$ cat config.mk
export PLATFORM = asap7
export DESIGN_NAME = recip_gen
export DESIGN_NICKNAME = d
export VERILOG_FILES = /design/src/rtl/recip_pkg.sv /design/src/rtl/recip_step.sv /design/src/rtl/recip_gen.sv
export SDC_FILE = /design/constraint.sdc
export NUM_CORES = 1
export LEC_CHECK = 0
export ABC_AREA = 1
export BUFFER_PORTS_ARGS = -buffer_cell BUFx2_ASAP7_75t_R
export CAP_MARGIN = 20
export CORE_ASPECT_RATIO = 2
export CORE_MARGIN = 2
export CORE_UTILIZATION = 53
export CORNER = BC
export CTS_BUF_LIST = BUFx8_ASAP7_75t_R
export DETAILED_ROUTE_END_ITERATION = 8
export GPL_TIMING_DRIVEN = 0
export HOLD_SLACK_MARGIN = 2.0
export PLACE_DENSITY = 0.71
export SLEW_MARGIN = 30
export SYNTH_ARGS = -nofsm -noshare
export SYNTH_HDL_FRONTEND = slang
export SYNTH_HIERARCHICAL = 1
export SYNTH_MINIMUM_KEEP_SIZE = 0
export SYNTH_SLANG_ARGS = --single-unit
$ cat constraint.sdc
# times in ps, capacitances in fF
create_clock -name clk -period 290 [get_ports clk]
set_input_delay 14.5 -clock clk [delete_from_list [all_inputs] [get_ports clk]]
set_output_delay 14.5 -clock clk [all_outputs]
set_load 5 [all_outputs]
$ cat src/rtl/recip_pkg.sv
// Shared types and defaults for the sequential reciprocal generator.
// recip_ref() returns the truncated reciprocal code for a given divisor.
package recip_pkg;

  typedef enum logic [1:0] {
    IDLE = 2'd0,
    RUN  = 2'd1,
    DONE = 2'd2
  } recip_state_t;

  localparam int RECIP_AW = 4;
  localparam int RECIP_QW = 16;

  // floor(2^QW / d), saturated to all ones when it does not fit (d == 1)
  function automatic logic [RECIP_QW-1:0] recip_ref(input logic [RECIP_AW:0] d);
    logic [RECIP_QW:0] num;
    logic [RECIP_QW:0] quo;
    num = {1'b1, {RECIP_QW{1'b0}}};
    if (d == {(RECIP_AW+1){1'b0}}) begin
      quo = {(RECIP_QW+1){1'b1}};
    end else begin
      quo = num / {{(RECIP_QW-RECIP_AW){1'b0}}, d};
    end
    if (quo[RECIP_QW]) begin
      recip_ref = {RECIP_QW{1'b1}};
    end else begin
      recip_ref = quo[RECIP_QW-1:0];
    end
  endfunction

endpackage

$ cat src/rtl/recip_step.sv
// One restoring-division iteration: shift the partial remainder left and
// subtract the divisor when it fits, producing one quotient bit.
module recip_step
  import recip_pkg::*;
#(
  parameter int AW = RECIP_AW
) (
  input  logic [AW+1:0] r_i,
  input  logic [AW:0]   d_i,
  output logic [AW+1:0] r_next_o,
  output logic          qbit_o
);

  logic [AW+2:0] r_shift_s;

  // Unsigned compare on the widened shift so no bit is lost before the test
  always_comb begin
    r_shift_s = {r_i, 1'b0};
    if (r_shift_s >= {2'b00, d_i}) begin
      qbit_o   = 1'b1;
      r_next_o = r_shift_s[AW+1:0] - {1'b0, d_i};
    end else begin
      qbit_o   = 1'b0;
      r_next_o = r_shift_s[AW+1:0];
    end
  end

endmodule

$ cat src/rtl/recip_gen.sv
// Sequential reciprocal generator: result = floor(2^QW / (operand+1)), one bit per clock.
// Define RECIP_ROUND_EN to compute a guard bit and round half up (remainder then reads 0).
module recip_gen
  import recip_pkg::*;
#(
  parameter int AW = RECIP_AW,
  parameter int QW = RECIP_QW
) (
  input  logic          clk,
  input  logic          rst_n,
  input  logic          start,
  input  logic [AW-1:0] operand,
  output logic          busy,
  output logic          done,
  output logic [QW-1:0] result,
  output logic [AW:0]   remainder,
  output logic          ovf
);

`ifdef RECIP_ROUND_EN
  localparam int NSTEP = QW + 1;
`else
  localparam int NSTEP = QW;
`endif
  localparam int CW  = $clog2(QW + 2);
  localparam int QIW = $clog2(NSTEP);

  recip_state_t   state_q, state_d;
  logic [AW:0]    d_q, d_d;
  logic [AW+1:0]  r_q, r_d;
  logic [NSTEP-1:0] q_q, q_d;
  logic [CW-1:0]  cnt_q, cnt_d;
  logic           busy_q, busy_d;
  logic           done_q, done_d;
  logic [QW-1:0]  result_q, result_d;
  logic [AW:0]    rem_q, rem_d;
  logic           ovf_q, ovf_d;

  logic [AW:0]      op_plus1_s;
  logic [AW+1:0]    r_next_s;
  logic             qbit_s;
  logic [QIW-1:0]   q_idx_s;
  logic [NSTEP-1:0] q_fin_s;
  logic [QW-1:0]    fin_result_s;
  logic [AW:0]      fin_rem_s;
  logic             fin_ovf_s;

  recip_step #(.AW(AW)) u_step (
    .r_i      (r_q),
    .d_i      (d_q),
    .r_next_o (r_next_s),
    .qbit_o   (qbit_s)
  );

  // Quotient bits are written MSB first; the last step lands in bit 0, which is still clear
  always_comb begin
    op_plus1_s = {1'b0, operand} + {{AW{1'b0}}, 1'b1};
    q_idx_s    = QIW'(NSTEP - 1) - cnt_q[QIW-1:0];
    q_fin_s    = q_q | {{(NSTEP-1){1'b0}}, qbit_s};
  end

`ifdef RECIP_ROUND_EN
  logic [QW:0] round_sum_s;

  // Round half up on the guard bit; a carry out saturates and flags overflow
  always_comb begin
    round_sum_s = {1'b0, q_fin_s[QW:1]} + {{QW{1'b0}}, q_fin_s[0]};
    fin_rem_s   = {(AW+1){1'b0}};
    if (round_sum_s[QW]) begin
      fin_result_s = {QW{1'b1}};
      fin_ovf_s    = 1'b1;
    end else begin
      fin_result_s = round_sum_s[QW-1:0];
      fin_ovf_s    = 1'b0;
    end
  end
`else
  // Truncating build: the quotient is the result and the final partial remainder is exact
  always_comb begin
    fin_result_s = q_fin_s;
    fin_rem_s    = r_next_s[AW:0];
    fin_ovf_s    = 1'b0;
  end
`endif

  // Next-state and output-register logic
  always_comb begin
    state_d  = state_q;
    d_d      = d_q;
    r_d      = r_q;
    q_d      = q_q;
    cnt_d    = cnt_q;
    busy_d   = 1'b0;
    done_d   = 1'b0;
    result_d = result_q;
    rem_d    = rem_q;
    ovf_d    = ovf_q;
    case (state_q)
      IDLE: begin
        if (start) begin
          d_d = op_plus1_s;
          if (operand == {AW{1'b0}}) begin
            // d == 1: 2^QW does not fit, finish immediately saturated
            state_d  = DONE;
            done_d   = 1'b1;
            result_d = {QW{1'b1}};
            rem_d    = {(AW+1){1'b0}};
            ovf_d    = 1'b1;
          end else begin
            state_d = RUN;
            busy_d  = 1'b1;
            r_d     = {{(AW+1){1'b0}}, 1'b1};
            q_d     = {NSTEP{1'b0}};
            cnt_d   = {CW{1'b0}};
          end
        end else begin
          state_d = IDLE;
        end
      end
      RUN: begin
        r_d          = r_next_s;
        q_d[q_idx_s] = qbit_s;
        cnt_d        = cnt_q + {{(CW-1){1'b0}}, 1'b1};
        if (cnt_q == CW'(NSTEP - 1)) begin
          state_d  = DONE;
          done_d   = 1'b1;
          result_d = fin_result_s;
          rem_d    = fin_rem_s;
          ovf_d    = fin_ovf_s;
        end else begin
          busy_d = 1'b1;
        end
      end
      DONE: begin
        state_d = IDLE;
      end
      default: begin
        state_d = IDLE;
      end
    endcase
  end

  // State and output registers, cleared asynchronously
  always_ff @(posedge clk or negedge rst_n) begin
    if (!rst_n) begin
      state_q  <= IDLE;
      d_q      <= {(AW+1){1'b0}};
      r_q      <= {(AW+2){1'b0}};
      q_q      <= {NSTEP{1'b0}};
      cnt_q    <= {CW{1'b0}};
      busy_q   <= 1'b0;
      done_q   <= 1'b0;
      result_q <= {QW{1'b0}};
      rem_q    <= {(AW+1){1'b0}};
      ovf_q    <= 1'b0;
    end else begin
      state_q  <= state_d;
      d_q      <= d_d;
      r_q      <= r_d;
      q_q      <= q_d;
      cnt_q    <= cnt_d;
      busy_q   <= busy_d;
      done_q   <= done_d;
      result_q <= result_d;
      rem_q    <= rem_d;
      ovf_q    <= ovf_d;
    end
  end

  assign busy      = busy_q;
  assign done      = done_q;
  assign result    = result_q;
  assign remainder = rem_q;
  assign ovf       = ovf_q;

endmodule
$ cat asap7_excerpts/config.mk
# From asap7/config.mk (excerpt)
# A value set with ?= is a default, which the design's own settings replace.
export DONT_USE_CELLS          = *x1p*_ASAP7* *xp*_ASAP7*
export DONT_USE_CELLS          += SDF* ICG*
export IO_PLACER_H             ?= M4
export IO_PLACER_V             ?= M5
export MIN_ROUTING_LAYER       ?= M2
export MIN_CLK_ROUTING_LAYER   ?= M4
export MAX_ROUTING_LAYER       ?= M7
$ cat asap7_excerpts/tech.lef
# From asap7/lef/asap7_tech_1x_201209.lef (excerpt)
LAYER M2
  TYPE ROUTING ;
  DIRECTION HORIZONTAL ;
  WIDTH 0.018 ;
  PITCH 0.045 0.036 ;
END M2
LAYER M3
  TYPE ROUTING ;
  DIRECTION VERTICAL ;
  PITCH 0.036 ;
  WIDTH 0.018 ;
END M3
LAYER M4
  TYPE ROUTING ;
  DIRECTION HORIZONTAL ;
  PITCH 0.048 ;
  WIDTH 0.024 ;
END M4
LAYER M5
  TYPE ROUTING ;
  DIRECTION VERTICAL ;
  PITCH 0.048 ;
  WIDTH 0.024 ;
END M5
LAYER M6
  TYPE ROUTING ;
  DIRECTION HORIZONTAL ;
  PITCH 0.064 ;
  WIDTH 0.032 ;
END M6
LAYER M7
  TYPE ROUTING ;
  DIRECTION VERTICAL ;
  PITCH 0.064 ;
  WIDTH 0.032 ;
  TYPE ROUTING ;
  DIRECTION VERTICAL ;
END M7
# From asap7/lef/asap7sc7p5t_28_R_1x_220121a.lef (excerpt)
SITE asap7sc7p5t
  CLASS CORE ;
  SIZE 0.054 BY 0.270 ;
END asap7sc7p5t
$ cat asap7_excerpts/setRC.tcl
# From asap7/setRC.tcl (excerpt)
# Resistance in kohm and capacitance in fF, per um of wire. Final timing uses extracted values instead.
set_layer_rc -layer M2 -resistance 4.62311E-02 -capacitance 1.84542E-01
set_layer_rc -layer M3 -resistance 3.63251E-02 -capacitance 1.53955E-01
set_layer_rc -layer M4 -resistance 2.03083E-02 -capacitance 1.89434E-01
set_layer_rc -layer M5 -resistance 1.93005E-02 -capacitance 1.71593E-01
set_layer_rc -layer M6 -resistance 1.18619E-02 -capacitance 1.76146E-01
set_layer_rc -layer M7 -resistance 1.25311E-02 -capacitance 1.47030E-01
set_wire_rc -signal -resistance 3.23151E-02 -capacitance 1.73323E-01
set_wire_rc -clock -resistance 5.13971E-02 -capacitance 1.44549E-01
$ cat asap7_excerpts/cells.lib
/* Parts of the Liberty data used for synthesis and timing (excerpt, values as in the source).
   Cells: for some kinds of gate, the type with the most instances after synthesis of the first run.
   Some cells of the worst setup path after synthesis of the first run are included. Delay tables
   are given for some arcs of that path, cut to the rows and columns near its slews and loads. Of an
   arc's conditions, only those that set its delay on the path are kept. All files have the units
   and conditions of the first. Other cells, attributes and tables are omitted. */
/* asap7/lib/NLDM/asap7sc7p5t_INVBUF_RVT_FF_nldm_220122.lib.gz */
library (asap7sc7p5t_INVBUF_RVT_FF_nldm_211120) {
  delay_model : table_lookup;
  capacitive_load_unit (1,ff);
  leakage_power_unit : "1pW";
  time_unit : "1ps";
  voltage_unit : "1V";
  nom_temperature : 0;
  nom_voltage : 0.77;
  operating_conditions (PVT_0P77V_0C) {
    process : 1;
    temperature : 0;
    voltage : 0.77;
  }
  lu_table_template (delay_template_7x7_x1) {
    variable_1 : input_net_transition;
    variable_2 : total_output_net_capacitance;
  }
  cell (BUFx6f_ASAP7_75t_R) {
    area : 0.1458;
    pin (Y) {
      direction : output;
      function : "A";
      timing () {
        related_pin : "A";
        timing_sense : positive_unate;
        timing_type : combinational;
        cell_rise (delay_template_7x7_x1) {
          index_1 ("10, 20");
          index_2 ("5.76, 11.52, 23.04");
          values ( \
            "14.4453, 17.3573, 22.7503", \
            "17.0001, 19.9247, 25.3504" \
          );
        }
      }
    }
    pin (A) {
      direction : input;
      capacitance : 1.33316;
    }
  }
  cell (INVx1_ASAP7_75t_R) {
    area : 0.04374;
    leakage_power () {
      value : 32.6162;
    }
    pin (Y) {
      direction : output;
      function : "!A";
      timing () {
        related_pin : "A";
        timing_sense : negative_unate;
        timing_type : combinational;
        cell_rise (delay_template_7x7_x1) {
          index_1 ("20, 40, 80");
          index_2 ("2.88, 5.76, 11.52");
          values ( \
            "16.0743, 23.6779, 38.7117", \
            "21.4407, 30.6086, 45.8807", \
            "28.861, 41.2033, 59.6935" \
          );
        }
      }
    }
    pin (A) {
      direction : input;
      capacitance : 0.683716;
    }
  }
}
/* asap7/lib/NLDM/asap7sc7p5t_SIMPLE_RVT_FF_nldm_211120.lib.gz */
library (asap7sc7p5t_SIMPLE_RVT_FF_nldm_250407) {
  lu_table_template (delay_template_7x7) {
    variable_1 : input_net_transition;
    variable_2 : total_output_net_capacitance;
  }
  cell (AND3x1_ASAP7_75t_R) {
    area : 0.08748;
    pin (Y) {
      direction : output;
      function : "(A * B * C)";
      timing () {
        related_pin : "C";
        timing_sense : positive_unate;
        timing_type : combinational;
        cell_rise (delay_template_7x7) {
          index_1 ("10, 20, 40");
          index_2 ("0.72, 1.44, 2.88");
          values ( \
            "17.804, 20.4043, 24.8589", \
            "19.0026, 21.6116, 26.0782", \
            "20.7297, 23.4116, 27.9541" \
          );
        }
      }
    }
    pin (A) {
      direction : input;
      capacitance : 0.653322;
    }
    pin (B) {
      direction : input;
      capacitance : 0.612447;
    }
    pin (C) {
      direction : input;
      capacitance : 0.645417;
    }
  }
  cell (NAND2x1_ASAP7_75t_R) {
    area : 0.08748;
    cell_leakage_power : 73.0228;
    leakage_power () {
      value : 73.0228;
    }
    pin (Y) {
      direction : output;
      function : "(!A) + (!B)";
      timing () {
        related_pin : "B";
        timing_sense : negative_unate;
        timing_type : combinational;
        cell_fall (delay_template_7x7) {
          index_1 ("5, 10, 20, 40");
          index_2 ("0.72, 1.44, 2.88");
          values ( \
            "5.07962, 6.60964, 9.56679", \
            "6.2146, 8.04685, 11.0664", \
            "7.52647, 9.95867, 13.8238", \
            "9.01385, 12.2779, 17.3905" \
          );
        }
      }
    }
    pin (A) {
      direction : input;
      capacitance : 1.07898;
    }
    pin (B) {
      direction : input;
      capacitance : 1.08055;
    }
  }
  cell (NOR2x1_ASAP7_75t_R) {
    area : 0.08748;
    pin (Y) {
      direction : output;
      function : "(!A * !B)";
      timing () {
        related_pin : "B";
        timing_sense : negative_unate;
        timing_type : combinational;
        cell_fall (delay_template_7x7) {
          index_1 ("10, 20");
          index_2 ("0.72, 1.44, 2.88");
          values ( \
            "7.09374, 9.07232, 12.5792", \
            "8.81029, 11.4265, 15.6103" \
          );
        }
      }
    }
    pin (A) {
      direction : input;
      capacitance : 1.08944;
    }
    pin (B) {
      direction : input;
      capacitance : 1.10419;
    }
  }
  cell (XNOR2x2_ASAP7_75t_R) {
    area : 0.16038;
    pin (Y) {
      direction : output;
      function : "(A * B) + (!A * !B)";
      timing () {
        related_pin : "A";
        timing_sense : negative_unate;
        timing_type : combinational;
        when : "!B";
        cell_fall (delay_template_7x7) {
          index_1 ("20, 40, 80");
          index_2 ("1.44, 2.88, 5.76");
          values ( \
            "28.2334, 30.7988, 35.0457", \
            "31.4746, 34.0404, 38.2794", \
            "35.9253, 38.4857, 42.7374" \
          );
        }
      }
    }
    pin (A) {
      direction : input;
      capacitance : 1.08224;
    }
    pin (B) {
      direction : input;
      capacitance : 1.01434;
    }
  }
}
/* asap7/lib/NLDM/asap7sc7p5t_SEQ_RVT_FF_nldm_220123.lib */
library (asap7sc7p5t_SEQ_RVT_FF_nldm_220123) {
  lu_table_template (delay_template_7x7) {
    variable_1 : input_net_transition;
    variable_2 : total_output_net_capacitance;
  }
  cell (DFFASRHQNx1_ASAP7_75t_R) {
    area : 0.37908;
    leakage_power () {
      value : 190.671;
    }
    pin (QN) {
      direction : output;
      function : "IQN";
      timing () {
        related_pin : "CLK";
        timing_sense : non_unate;
        timing_type : rising_edge;
        cell_fall (delay_template_7x7) {
          index_1 ("5, 10");
          index_2 ("1.44, 2.88, 5.76");
          values ( \
            "40.4407, 46.7566, 56.3899", \
            "41.9779, 48.2945, 57.9249" \
          );
        }
      }
    }
    pin (CLK) {
      direction : input;
      capacitance : 0.503152;
    }
    pin (D) {
      direction : input;
      capacitance : 0.623429;
    }
    pin (RESETN) {
      direction : input;
      capacitance : 0.802909;
    }
    pin (SETN) {
      direction : input;
      capacitance : 1.16446;
    }
    ff (IQN,IQNN) {
      clear : "!SETN";
      clocked_on : "CLK";
      next_state : "!D";
      preset : "!RESETN";
    }
  }
}
# The excerpt's cells in the synthesized netlist of the first run
# cell count total_area_um2
set synth_cell_usage {}
lappend synth_cell_usage {INVx1 72 3.149}
lappend synth_cell_usage {DFFASRHQNx1 58 21.987}
lappend synth_cell_usage {NAND2x1 56 4.899}
lappend synth_cell_usage {NOR2x1 32 2.799}
lappend synth_cell_usage {BUFx6f 8 1.166}
lappend synth_cell_usage {AND3x1 6 0.525}
lappend synth_cell_usage {XNOR2x2 3 0.481}
lappend synth_cell_usage {{other types (23)} 172 20.806}
lappend synth_cell_usage {total 407 55.812}

# Slew, load and delay along the worst setup path after synthesis of the first run
# Ideal clock, no wire load.
dict set report synth_path_start {
  kind {register to register}
  launch_clock_arrival_ps 0.0
}
# cell arc edge_in_out input_slew_ps fanout output_load_fF cell_delay_ps
set synth_path_arcs {}
lappend synth_path_arcs {DFFASRHQNx1 {CLK -> QN} {rise -> fall} 0.0 2 1.92 41.0}
lappend synth_path_arcs {INVx1 {A -> Y} {fall -> rise} 21.7 5 4.81 21.7}
lappend synth_path_arcs {XNOR2x2 {A -> Y} {rise -> fall} 32.2 1 2.04 31.3}
lappend synth_path_arcs {NAND2x2 {A -> Y} {fall -> rise} 10.4 2 2.34 10.8}
lappend synth_path_arcs {NOR2x1 {B -> Y} {rise -> fall} 13.9 1 1.09 8.9}
lappend synth_path_arcs {AOI21x1 {A2 -> Y} {fall -> rise} 12.3 1 1.33 10.8}
lappend synth_path_arcs {BUFx6f {A -> Y} {rise -> rise} 14.4 10 11.46 18.5}
lappend synth_path_arcs {NAND2x1 {B -> Y} {rise -> fall} 15.0 1 1.38 8.8}
lappend synth_path_arcs {OAI21x1 {B -> Y} {fall -> rise} 12.8 1 0.65 6.1}
lappend synth_path_arcs {AND3x1 {C -> Y} {rise -> rise} 11.5 2 1.87 21.9}
lappend synth_path_arcs {AOI21x1 {B -> Y} {rise -> fall} 15.9 1 2.11 10.8}
lappend synth_path_arcs {NOR2x2 {A -> Y} {fall -> rise} 16.3 1 0.62 7.7}
dict set report synth_path_end {
  t_arrival_ps 198.4
  required_time_ps 275.0
  setup_slack_ps 76.6
}

==> results.toml, run 1 <==
[drt]
antenna_left = 0
wire_per_inst_um = 1.69
detail_route.first_pass.iterations = 4
route.detailed.drc = 0
routed_wl_um = 1050
route.vias.total = 3644
drt_iter0_drc = 103
via_per_inst = 5.87

[global_route]
grt_max_degree = 59
m2_usage = 0.109
grt_pass1_vias = 3499
overflow = 0
busiest_layer = "M3"
m3_usage = 0.163
grt_pass1_wl_um = 1720
track_usage = 0.0648
gr-usage-m4 = 0.0139

[setup_path]
worst-setup-path-type = "reg2reg"
critPathCaptureType = "flop"
cpPeakStageDelay_ps = 45
reg2regPathDepth = 11
cp.required_ps = 315
critPathLaunchType = "flop"
critPathSlowestCell = "DFFASRHQNx1"
crit_fanout = 10
path_common_cell = "AOI21x1"
cp.arrival_ps = 259
crit_path_cell_trace = "INVx1 -> XNOR2x2 -> NAND2x2 -> NOR2x1 -> AOI21x1 -> BUFx6f -> NAND2x1 -> OAI21x1 -> AND3x1 -> AOI21x1 -> NOR2x2"

[timing]
max_slew_margin = 0.804
finalHoldViolations = 0
fin_skew_ps = 2.34
fin_ws_ps = 56.2
fin_crit_ps = 234
max_freq_ghz = 4.28
fin_tns_setup_ps = 0
setup_violations = 0
maxSlewViolCount = 0
finalCritPeriodShare = 0.806
tightest_slew_ps = 62.8
rsz0062_at_grt = "false"

[synthesis]
netlist_instances = 407
synth-seq-cells = 58
synth.top_cell.area_share = 0.394
synth-warning-count = 33
synth.largest_area_cell = "DFFASRHQNx1"
synthFlopType = "DFFASRHQNx1"
synth_area_sq_um = 55.8
yosysUniqueCellTypes = 30
avgSynthCellArea_sq_um = 0.137
seq_area_frac_synth = 0.394
async_reset_ff_frac = 1.00
yosys-top-cells-area = "DFFASRHQNx1 (39%), AOI21x1 (11%), NAND2x1 (8.8%), OAI21x1 (6.3%), INVx1 (5.6%)"

[placed_design]
gp_congestion = 0.554
io_buffer_count = 30
hpwl_um = 847
place_worst_setup_slack_ps = 55.8

[clocking]
cts_tree = "done"
cts-resized-gates = 0
cts.clk_slew.worst_paths_ps = 10
cts.path.max_buffers = 2
ctsHoldBuffers = 2
cts-root-buf = "BUFx8"
clock_sinks = 58
h-tree-depth = 3
clk_latency_ps = 39
cts_setup_buffers = 0
cts_inserted_buffers = 9

[die]
die_y_um = 18.5
start_util = 0.543
pin_count = 31
rows = 53
die_width_um = 11.3
die_area_sq_um = 208
core_area_sq_um = 103

[cells_and_area]
nets = 520
area_growth_pct = 19.4
diodes = 0
drive_gt1_frac = 0.225
fillers = 589

[power_and_ir_drop]
irDropWorstVdd_uv = 7300
p_leak_nw = 35.3
power_density_mw_per_mm2 = 33300

[status]
status = "finished, final reports clean"

[hold_path]
whs_path_depth = 3
hold_class = "in2reg"

[flow_run]
max-cap-violations = 0
cell type report:
class	instances	area, sq um	area share
Timing Repair Buffer	37	3.13	0.0470
Clock inverter	3	0.190	0.00284
Sequential cell	58	22.0	0.330
Buffer	17	1.88	0.0282
Multi-Input combinational cell	255	28.5	0.427
Clock buffer	11	1.92	0.0289
Tie cell	58	2.54	0.0381
Tap cell	106	3.09	0.0464
Inverter	76	3.44	0.0516
flip-flops by register name (all words and copies together) (netlist names), 2 cells and up:
signal,cells
r_q,6
remainder,5
result,16
q_q,16
cnt_q,5
d_q,5
state_q,2
power by group:
group          internal [mW]  switching, mW  total (mW)  leakage, nW
registers              0.480         0.0733       0.553         6.83
logic                  0.496          0.879        1.38         26.7
clock network          0.174          0.114       0.288         1.79
cells in the mapped netlist, types with 5 or more instances:
| cell | instances |
|---|---|
| BUFx6f | 8 |
| XOR2x2 | 6 |
| AOI21x1 | 53 |
| DFFASRHQNx1 | 58 |
| AND3x1 | 6 |
| INVx1 | 72 |
| NAND2x1 | 56 |
| NOR2x2 | 21 |
| NAND2x2 | 6 |
| OAI21x1 | 30 |
| OAI22x1 | 13 |
| NOR2x1 | 32 |
| BUFx2 | 5 |
| AO21x1 | 13 |
path summary, 6_finish.rpt:
path	start	endpoint	slack, ps
worst max-delay path	d_q[4]	remainder[4]	56
worst min-delay path	operand[0]	d_q[0]	4
worst max register to register	d_q[4]	remainder[4]	56
worst min register to register	ovf	ovf	40
max in group asynchronous	rst_n	result[2]	240
min in group asynchronous	rst_n	result[13]	7
metal layers:
metal | wire (um) | vias up
M1 | - | 1415
M3 | 663 | 121
M2 | 316 | 2069
M6 | 0 | 0
M7 | 0 | -
M4 | 36 | 39
M5 | 36 | 0
per-stage QoR:
step           total power [mW]  cell area, sq um  instances  hold slack, ps  utilization
6_report                   2.22              66.6        621            4.15        0.648
5_1_grt                    2.30              66.6        621            3.11        0.648
4_1_cts                    2.23              65.8        616            2.31        0.641
3_5_place_dp               1.94              63.6        600            35.1        0.619
3_3_place_gp               1.92              63.6        600            34.5        0.619
2_1_floorplan              1.75              58.3        464           -2.40            -
placed cells by master, fill, tap and decap left out, drive strengths merged, types with 3 or more instances in the layout:
cell and count:
DFFASRHQN 58, AND3 6, NAND3 3, XOR2 6, AO21 13, AOI21 53
NOR2 53, AND2 4, OAI21 30, TIEHI 58, OAI22 13, BUF 65
XNOR2 4, INV 79, NAND2 62
cell families (layout without fill, tap and decap cells):
| kind of cell | count (synthesis) | in the layout | synth area share |
|---|---|---|---|
| AND/OR/NAND/NOR | 132 | 132 | 0.243 |
| flip-flops | 58 | 58 | 0.394 |
| adder cells (fa/ha/maj) | 1 | 1 | 0.00366 |
| XOR/XNOR | 10 | 10 | 0.0290 |
| AO/OA/AOI/OAI | 112 | 112 | 0.234 |
| other | 1 | 58 | 0.000784 |
| buffers and inverters | 93 | 144 | 0.0954 |
worst max-delay path, delay by kind of cell, from the launching register on:
family,cells,cell delay (ps)
compound gates,3,30
xor+xnor,1,33
buf+inv,2,43
flops,1,45
simple gates,5,65
Note: power is estimated with default switching activity, not from simulation.
==> run 2, diff against run 1 <==
==> constraint.sdc (replaced) <==
# times in ps, capacitances in fF
create_clock -name clk -period 250 [get_ports clk]
set_input_delay 12.5 -clock clk [delete_from_list [all_inputs] [get_ports clk]]
set_output_delay 12.5 -clock clk [all_outputs]
set_load 5 [all_outputs]
==> run 2 against run 1 <==
Compared with the run above: clock skew shrank 0.075 ps; core utilization increased by 0.071 points; flip-flop and latch count unchanged; die area unchanged; non-clock buffer count rose by 1; highest routed layer unchanged; total power is 16% higher; largest cell class unchanged; count of clock-buffer cells in the layout did not move; largest power group unchanged; maximum frequency decreased by 0.37%.
==> results.toml, run 2 (same netlist as run 1, synthesis figures left out) <==
[setup_path]
cp.required_ps = 275
critPathSlowestCell = "DFFASRHQNx1"
cp.arrival_ps = 260
cpPeakStageDelay_ps = 45
cp.buffers_inverters = 2
critPathLaunchType = "flop"
cp_top_family = "simple AND/OR/NAND/NOR gates"
cp-startpoint = "d_q[4]"
worst-setup-path-type = "reg2reg"
crit_fanout = 10
r2r-start = "d_q[4]"
path_common_cell = "AOI21x1"
critPathCaptureType = "flop"
crit_path_cell_trace = "INVx1 -> XNOR2x2 -> NAND2x2 -> NOR2x1 -> AOI21x1 -> BUFx6f -> NAND2x1 -> OAI21x1 -> AND3x1 -> AOI21x1 -> NOR2x2"

[die]
pin_count = 31
die_width_um = 11.3
start_util = 0.543
die_area_sq_um = 208
die_y_um = 18.5
core_area_sq_um = 103
rows = 53

[power_and_ir_drop]
irDropWorstVdd_uv = 8470
pwr-share-comb = 0.621
power_density_mw_per_mm2 = 38500
p_sw_mw = 1.24
total_power_mw = 2.57
p_clk_frac = 0.129
p_int_mw = 1.33
p_leak_nw = 35.3
swShare = 0.481
p_seq_frac = 0.250

[placed_design]
hpwl_um = 847
gp_congestion = 0.554
post-place-cells = 600
io_buffer_count = 30

[timing]
maxSlewViolCount = 0
max_slew_margin = 0.805
fin_skew_ps = 2.27
setup_violations = 0
rsz0062_at_grt = "false"
timing.hold.ws_ps = 3.49
fin_crit_ps = 235
max_freq_ghz = 4.26
finalHoldViolations = 0
tightest_slew_ps = 62.4
finalCritPeriodShare = 0.939
fin_tns_setup_ps = 0

[clocking]
cts.clk_slew.worst_paths_ps = 11
cts.path.max_buffers = 2
cts-root-buf = "BUFx8"
cts_inserted_buffers = 9
cts-resized-gates = 0
cts_tree = "done"
clk_latency_ps = 39
clock_sinks = 58
h-tree-depth = 3
cts_setup_buffers = 0

[hold_path]
hold_start = "operand[1]"
hold_class = "in2reg"

[drt]
wire_per_inst_um = 1.69
routed_wl_um = 1050
drt_iter0_drc = 99
antenna_left = 0
route.vias.total = 3629
detail_route.first_pass.iterations = 4
via_per_inst = 5.83
route.detailed.drc = 0

[cells_and_area]
drive_gt1_frac = 0.227
final_cell_mix = "INVx1 (72), DFFASRHQNx1 (58), TIEHIx1 (58), NAND2x1 (56), AOI21x1 (53)"
final_util = 0.649
fillers = 591
diodes = 0
area_growth_pct = 19.5
layout_commonest_cell = "INVx1"
nets = 521
final_cells = 622

[global_route]
track_usage = 0.0647
grt_pass1_wl_um = 1720
grt_pass1_vias = 3498
grt_max_degree = 59
overflow = 0

[status]
status = "finished, final reports clean"

[flow_run]
max-cap-violations = 0
[run 2: cell types whose count changed in the layout (fill, tap and decap cells not counted), sizes merged]
cell  before  now
BUF       65   66
[run 2: routing by layer]
metal | wire [um] | up-vias | GRT usage
M5 | 40 | 0 | 0.0225
M2 | 319 | 2054 | 0.109
M6 | 0 | 0 | 0
M7 | 0 | - | 0
M4 | 33 | 43 | 0.0137
M1 | - | 1417 | -
M3 | 660 | 115 | 0.162
[run 2: power by group through the flow]
stage	Clock [mW]	Combinational (mW)	Sequential, mW
after floorplan	0	1.39	0.640
after global placement	0	1.59	0.647
after detailed placement	0	1.60	0.650
after CTS	0.337	1.60	0.643
after global routing	0.349	1.67	0.647
final	0.333	1.60	0.641
[run 2: per-stage QoR]
step | cell area [sq um] | setup slack, ps
finish | 66.7 | 15.3
detailed placement | 63.6 | 15.8
floorplan | 58.3 | 36.6
CTS | 65.9 | 14.4
global placement | 63.6 | 18.2
global route | 66.7 | 9.06
[run 2: area by class of cell]
type	count	area (sq um)	area share
multi-input cells	255	28.5	0.427
flip-flops and latches	58	22.0	0.330
inverters	76	3.44	0.0516
repair buffers	38	3.21	0.0481
well taps	106	3.09	0.0463
tie cells	58	2.54	0.0380
clock buffers	11	1.92	0.0288
plain buffers	17	1.88	0.0282
clock inverters	3	0.190	0.00284
[run 2: what timing repair did]
item | 4_1_cts | 5_1_grt
hold buffers | 3 | 3
hold endpoints to repair | 4 | 13
setup endpoints to repair | 0 | 0
[run 2: worst register-to-register path: stages, from the launching register on]
cell and delay, ps:
DFFASRHQNx1 45, INVx1 25, XNOR2x2 34, NAND2x2 12, NOR2x1 10, AOI21x1 11
BUFx6f 18, NAND2x1 12, OAI21x1 7, AND3x1 27, AOI21x1 14, NOR2x2 8
[run 2: final timing paths]
path	endpoint	slack, ps	depth (start not counted)
max	remainder[4]	15	11
max reg2reg	remainder[4]	15	11
min	d_q[2]	3	4
max in group asynchronous	result[2]	198	5
min reg2reg	ovf	40	1
min in group asynchronous	result[13]	5	4
==> run 3, diff against run 2 <==
--- a/config.mk
+++ b/config.mk
@@ -16,7 +16,7 @@
 export DETAILED_ROUTE_END_ITERATION = 8
 export GPL_TIMING_DRIVEN = 0
 export HOLD_SLACK_MARGIN = 2.0
-export PLACE_DENSITY = 0.71
+export PLACE_DENSITY = 0.74
 export SLEW_MARGIN = 30
 export SYNTH_ARGS = -nofsm -noshare
 export SYNTH_HDL_FRONTEND = slang
==> constraint.sdc (replaced) <==
# times in ps, capacitances in fF
create_clock -name clk -period 190 [get_ports clk]
set_input_delay 9.5 -clock clk [delete_from_list [all_inputs] [get_ports clk]]
set_output_delay 9.5 -clock clk [all_outputs]
set_load 5 [all_outputs]
==> run 3 against run 2 <==
Compared with the run above: the flow now finishes with violations (setup timing); critical endpoint is now remainder[3]; combinational power rose by 56%; worst setup slack got worse by 43 ps; clock power rose by 32%; highest routed layer unchanged; count of clock-buffer cells in the layout did not move; clock skew fell by 0.20 ps; critical path depth did not move; total power rose by 47%; largest power group unchanged.
==> results.toml, run 3 (same netlist as run 1, synthesis figures left out) <==
[power_and_ir_drop]
irDropWorstVdd_uv = 9770
p_leak_nw = 39.2
power_density_mw_per_mm2 = 53000

[cells_and_area]
nets = 562
area_growth_pct = 27.4
diodes = 0
final_cell_area_sq_um = 71.1
final_cell_mix = "INVx1 (60), DFFASRHQNx1 (58), TIEHIx1 (58), NAND2x1 (54), AOI21x1 (53)"
final_util = 0.692
drive_gt1_frac = 0.314
layout_commonest_cell = "INVx1"

[die]
pin_count = 31
die_width_um = 11.3
rows = 53
die_area_sq_um = 208
die_y_um = 18.5
core_area_sq_um = 103
start_util = 0.543

[global_route]
grt_max_degree = 59
track_usage = 0.0687
grt_pass1_vias = 3682
grt_pass1_wl_um = 1810
overflow = 0

[drt]
antenna_left = 0
wire_per_inst_um = 1.72
via_per_inst = 5.77
route.vias.total = 3827
routed_wl_um = 1140
drt_iter0_drc = 66
detail_route.first_pass.iterations = 3
route.detailed.drc = 0

[setup_path]
cp.arrival_ps = 243
critPathSlowestCell = "DFFASRHQNx1"
cpPeakStageDelay_ps = 45
worst-setup-path-type = "reg2reg"
cp.required_ps = 216
crit_fanout = 5
critPathLaunchType = "flop"
critPathCaptureType = "flop"
crit_path_cell_trace = "INVx2 -> XNOR2x2 -> NAND2x2 -> NOR2x1 -> AOI21x1 -> BUFx6f -> NAND2x1 -> OAI21x1 -> AND3x1 -> AOI21x1 -> NOR2x2"
cp.buffers_inverters = 2
path_common_cell = "AOI21x1"
cp_top_family = "simple AND/OR/NAND/NOR gates"

[timing]
finalHoldViolations = 0
max_slew_margin = 0.816
timing.hold.ws_ps = 7.28
finalCritPeriodShare = 1.15
tightest_slew_ps = 58.9
rsz0062_at_grt = "true"
fin_skew_ps = 2.07
fin_crit_ps = 218
fin_tns_setup_ps = -394
setup_violations = 28
max_freq_ghz = 4.59
maxSlewViolCount = 0
fin_ws_ps = -27.8

[clocking]
cts_inserted_buffers = 9
cts.clk_slew.worst_paths_ps = 10
cts.path.max_buffers = 2
clk_latency_ps = 39
cts-root-buf = "BUFx8"
h-tree-depth = 3
clock_sinks = 58
cts_tree = "done"

[status]
status = "complete, but fails checks"
violations = "setup timing"

[placed_design]
dpl_cell_area_sq_um = 63.7
io_buffer_count = 30
gp_congestion = 0.550
place_worst_setup_slack_ps = -34.3
hpwl_um = 861

[flow_run]
max-cap-violations = 0

[hold_path]
hold_class = "in2reg"
run 3: changes by cell type in the layout (fill, tap and decap cells not counted), moves of 5 or more:
cell,previous run,this run
INVx1,72,60
INVx2,3,15
BUFx3,4,36
BUFx6f,8,13
run 3: worst min-delay path, delay by kind of cell:
family / cells / cell delay, ps
AOI/OAI and AO/OA: 2 / 17
buffers and inverters: 2 / 22
and+or+nand+nor: 1 / 9
run 3: per-stage QoR:
stage          power, mW  cells
2_1_floorplan       2.68    464
4_1_cts             3.64    640
5_1_grt             3.89    663
6_report            3.77    663
3_3_place_gp        2.95    600
3_5_place_dp        2.97    600
run 3: per-layer routing:
layer	track usage	wire [um]	vias up	share of wire
M5	0.0216	36	0	0.032
M7	0	0	-	0
M3	0.176	729	146	0.64
M2	0.112	320	2144	0.28
M4	0.0154	51	38	0.045
M1	-	-	1499	-
M6	0	0	0	0
run 3: path summary, 6_finish.rpt:
kind | startpoint | end | slack [ps] | depth (start not counted)
max | d_q[4] | remainder[3] | -28 | 11
min | start | d_q[2] | 7 | 5
max reg2reg | d_q[4] | remainder[3] | -28 | 11
min reg2reg | ovf | ovf | 39 | 1
max in group asynchronous | rst_n | q_q[12] | 106 | 7
min in group asynchronous | rst_n | remainder[3] | 12 | 5
run 3: final cells by class:
type / instances / area [sq um]
clock buffers: 11 / 1.92
plain buffers: 17 / 2.01
fillers: 568 / 31.7
multi-input cells: 255 / 28.7
flip-flops and latches: 58 / 22.0
well taps: 106 / 3.09
repair buffers: 79 / 7.04
inverters: 76 / 3.62
clock inverters: 3 / 0.190
tie cells: 58 / 2.54
run 3: report_power, final:
part | leakage (nW) | switching, mW | internal (mW)
combinational | 30.5 | 1.46 | 1.03
clock | 1.79 | 0.174 | 0.266
sequential | 6.83 | 0.111 | 0.732
total | 39.2 | 1.74 | 2.02
run 3: repair_timing:
| action | CTS | global route |
|---|---|---|
| gates cloned | 2 | 0 |
| gates resized for setup | 16 | 5 |
| setup buffers | 19 | 17 |
| hold buffers | 5 | 4 |
| setup endpoints to repair | 44 | 43 |
| pin swaps | 14 | 9 |
| hold endpoints to repair | 4 | 29 |
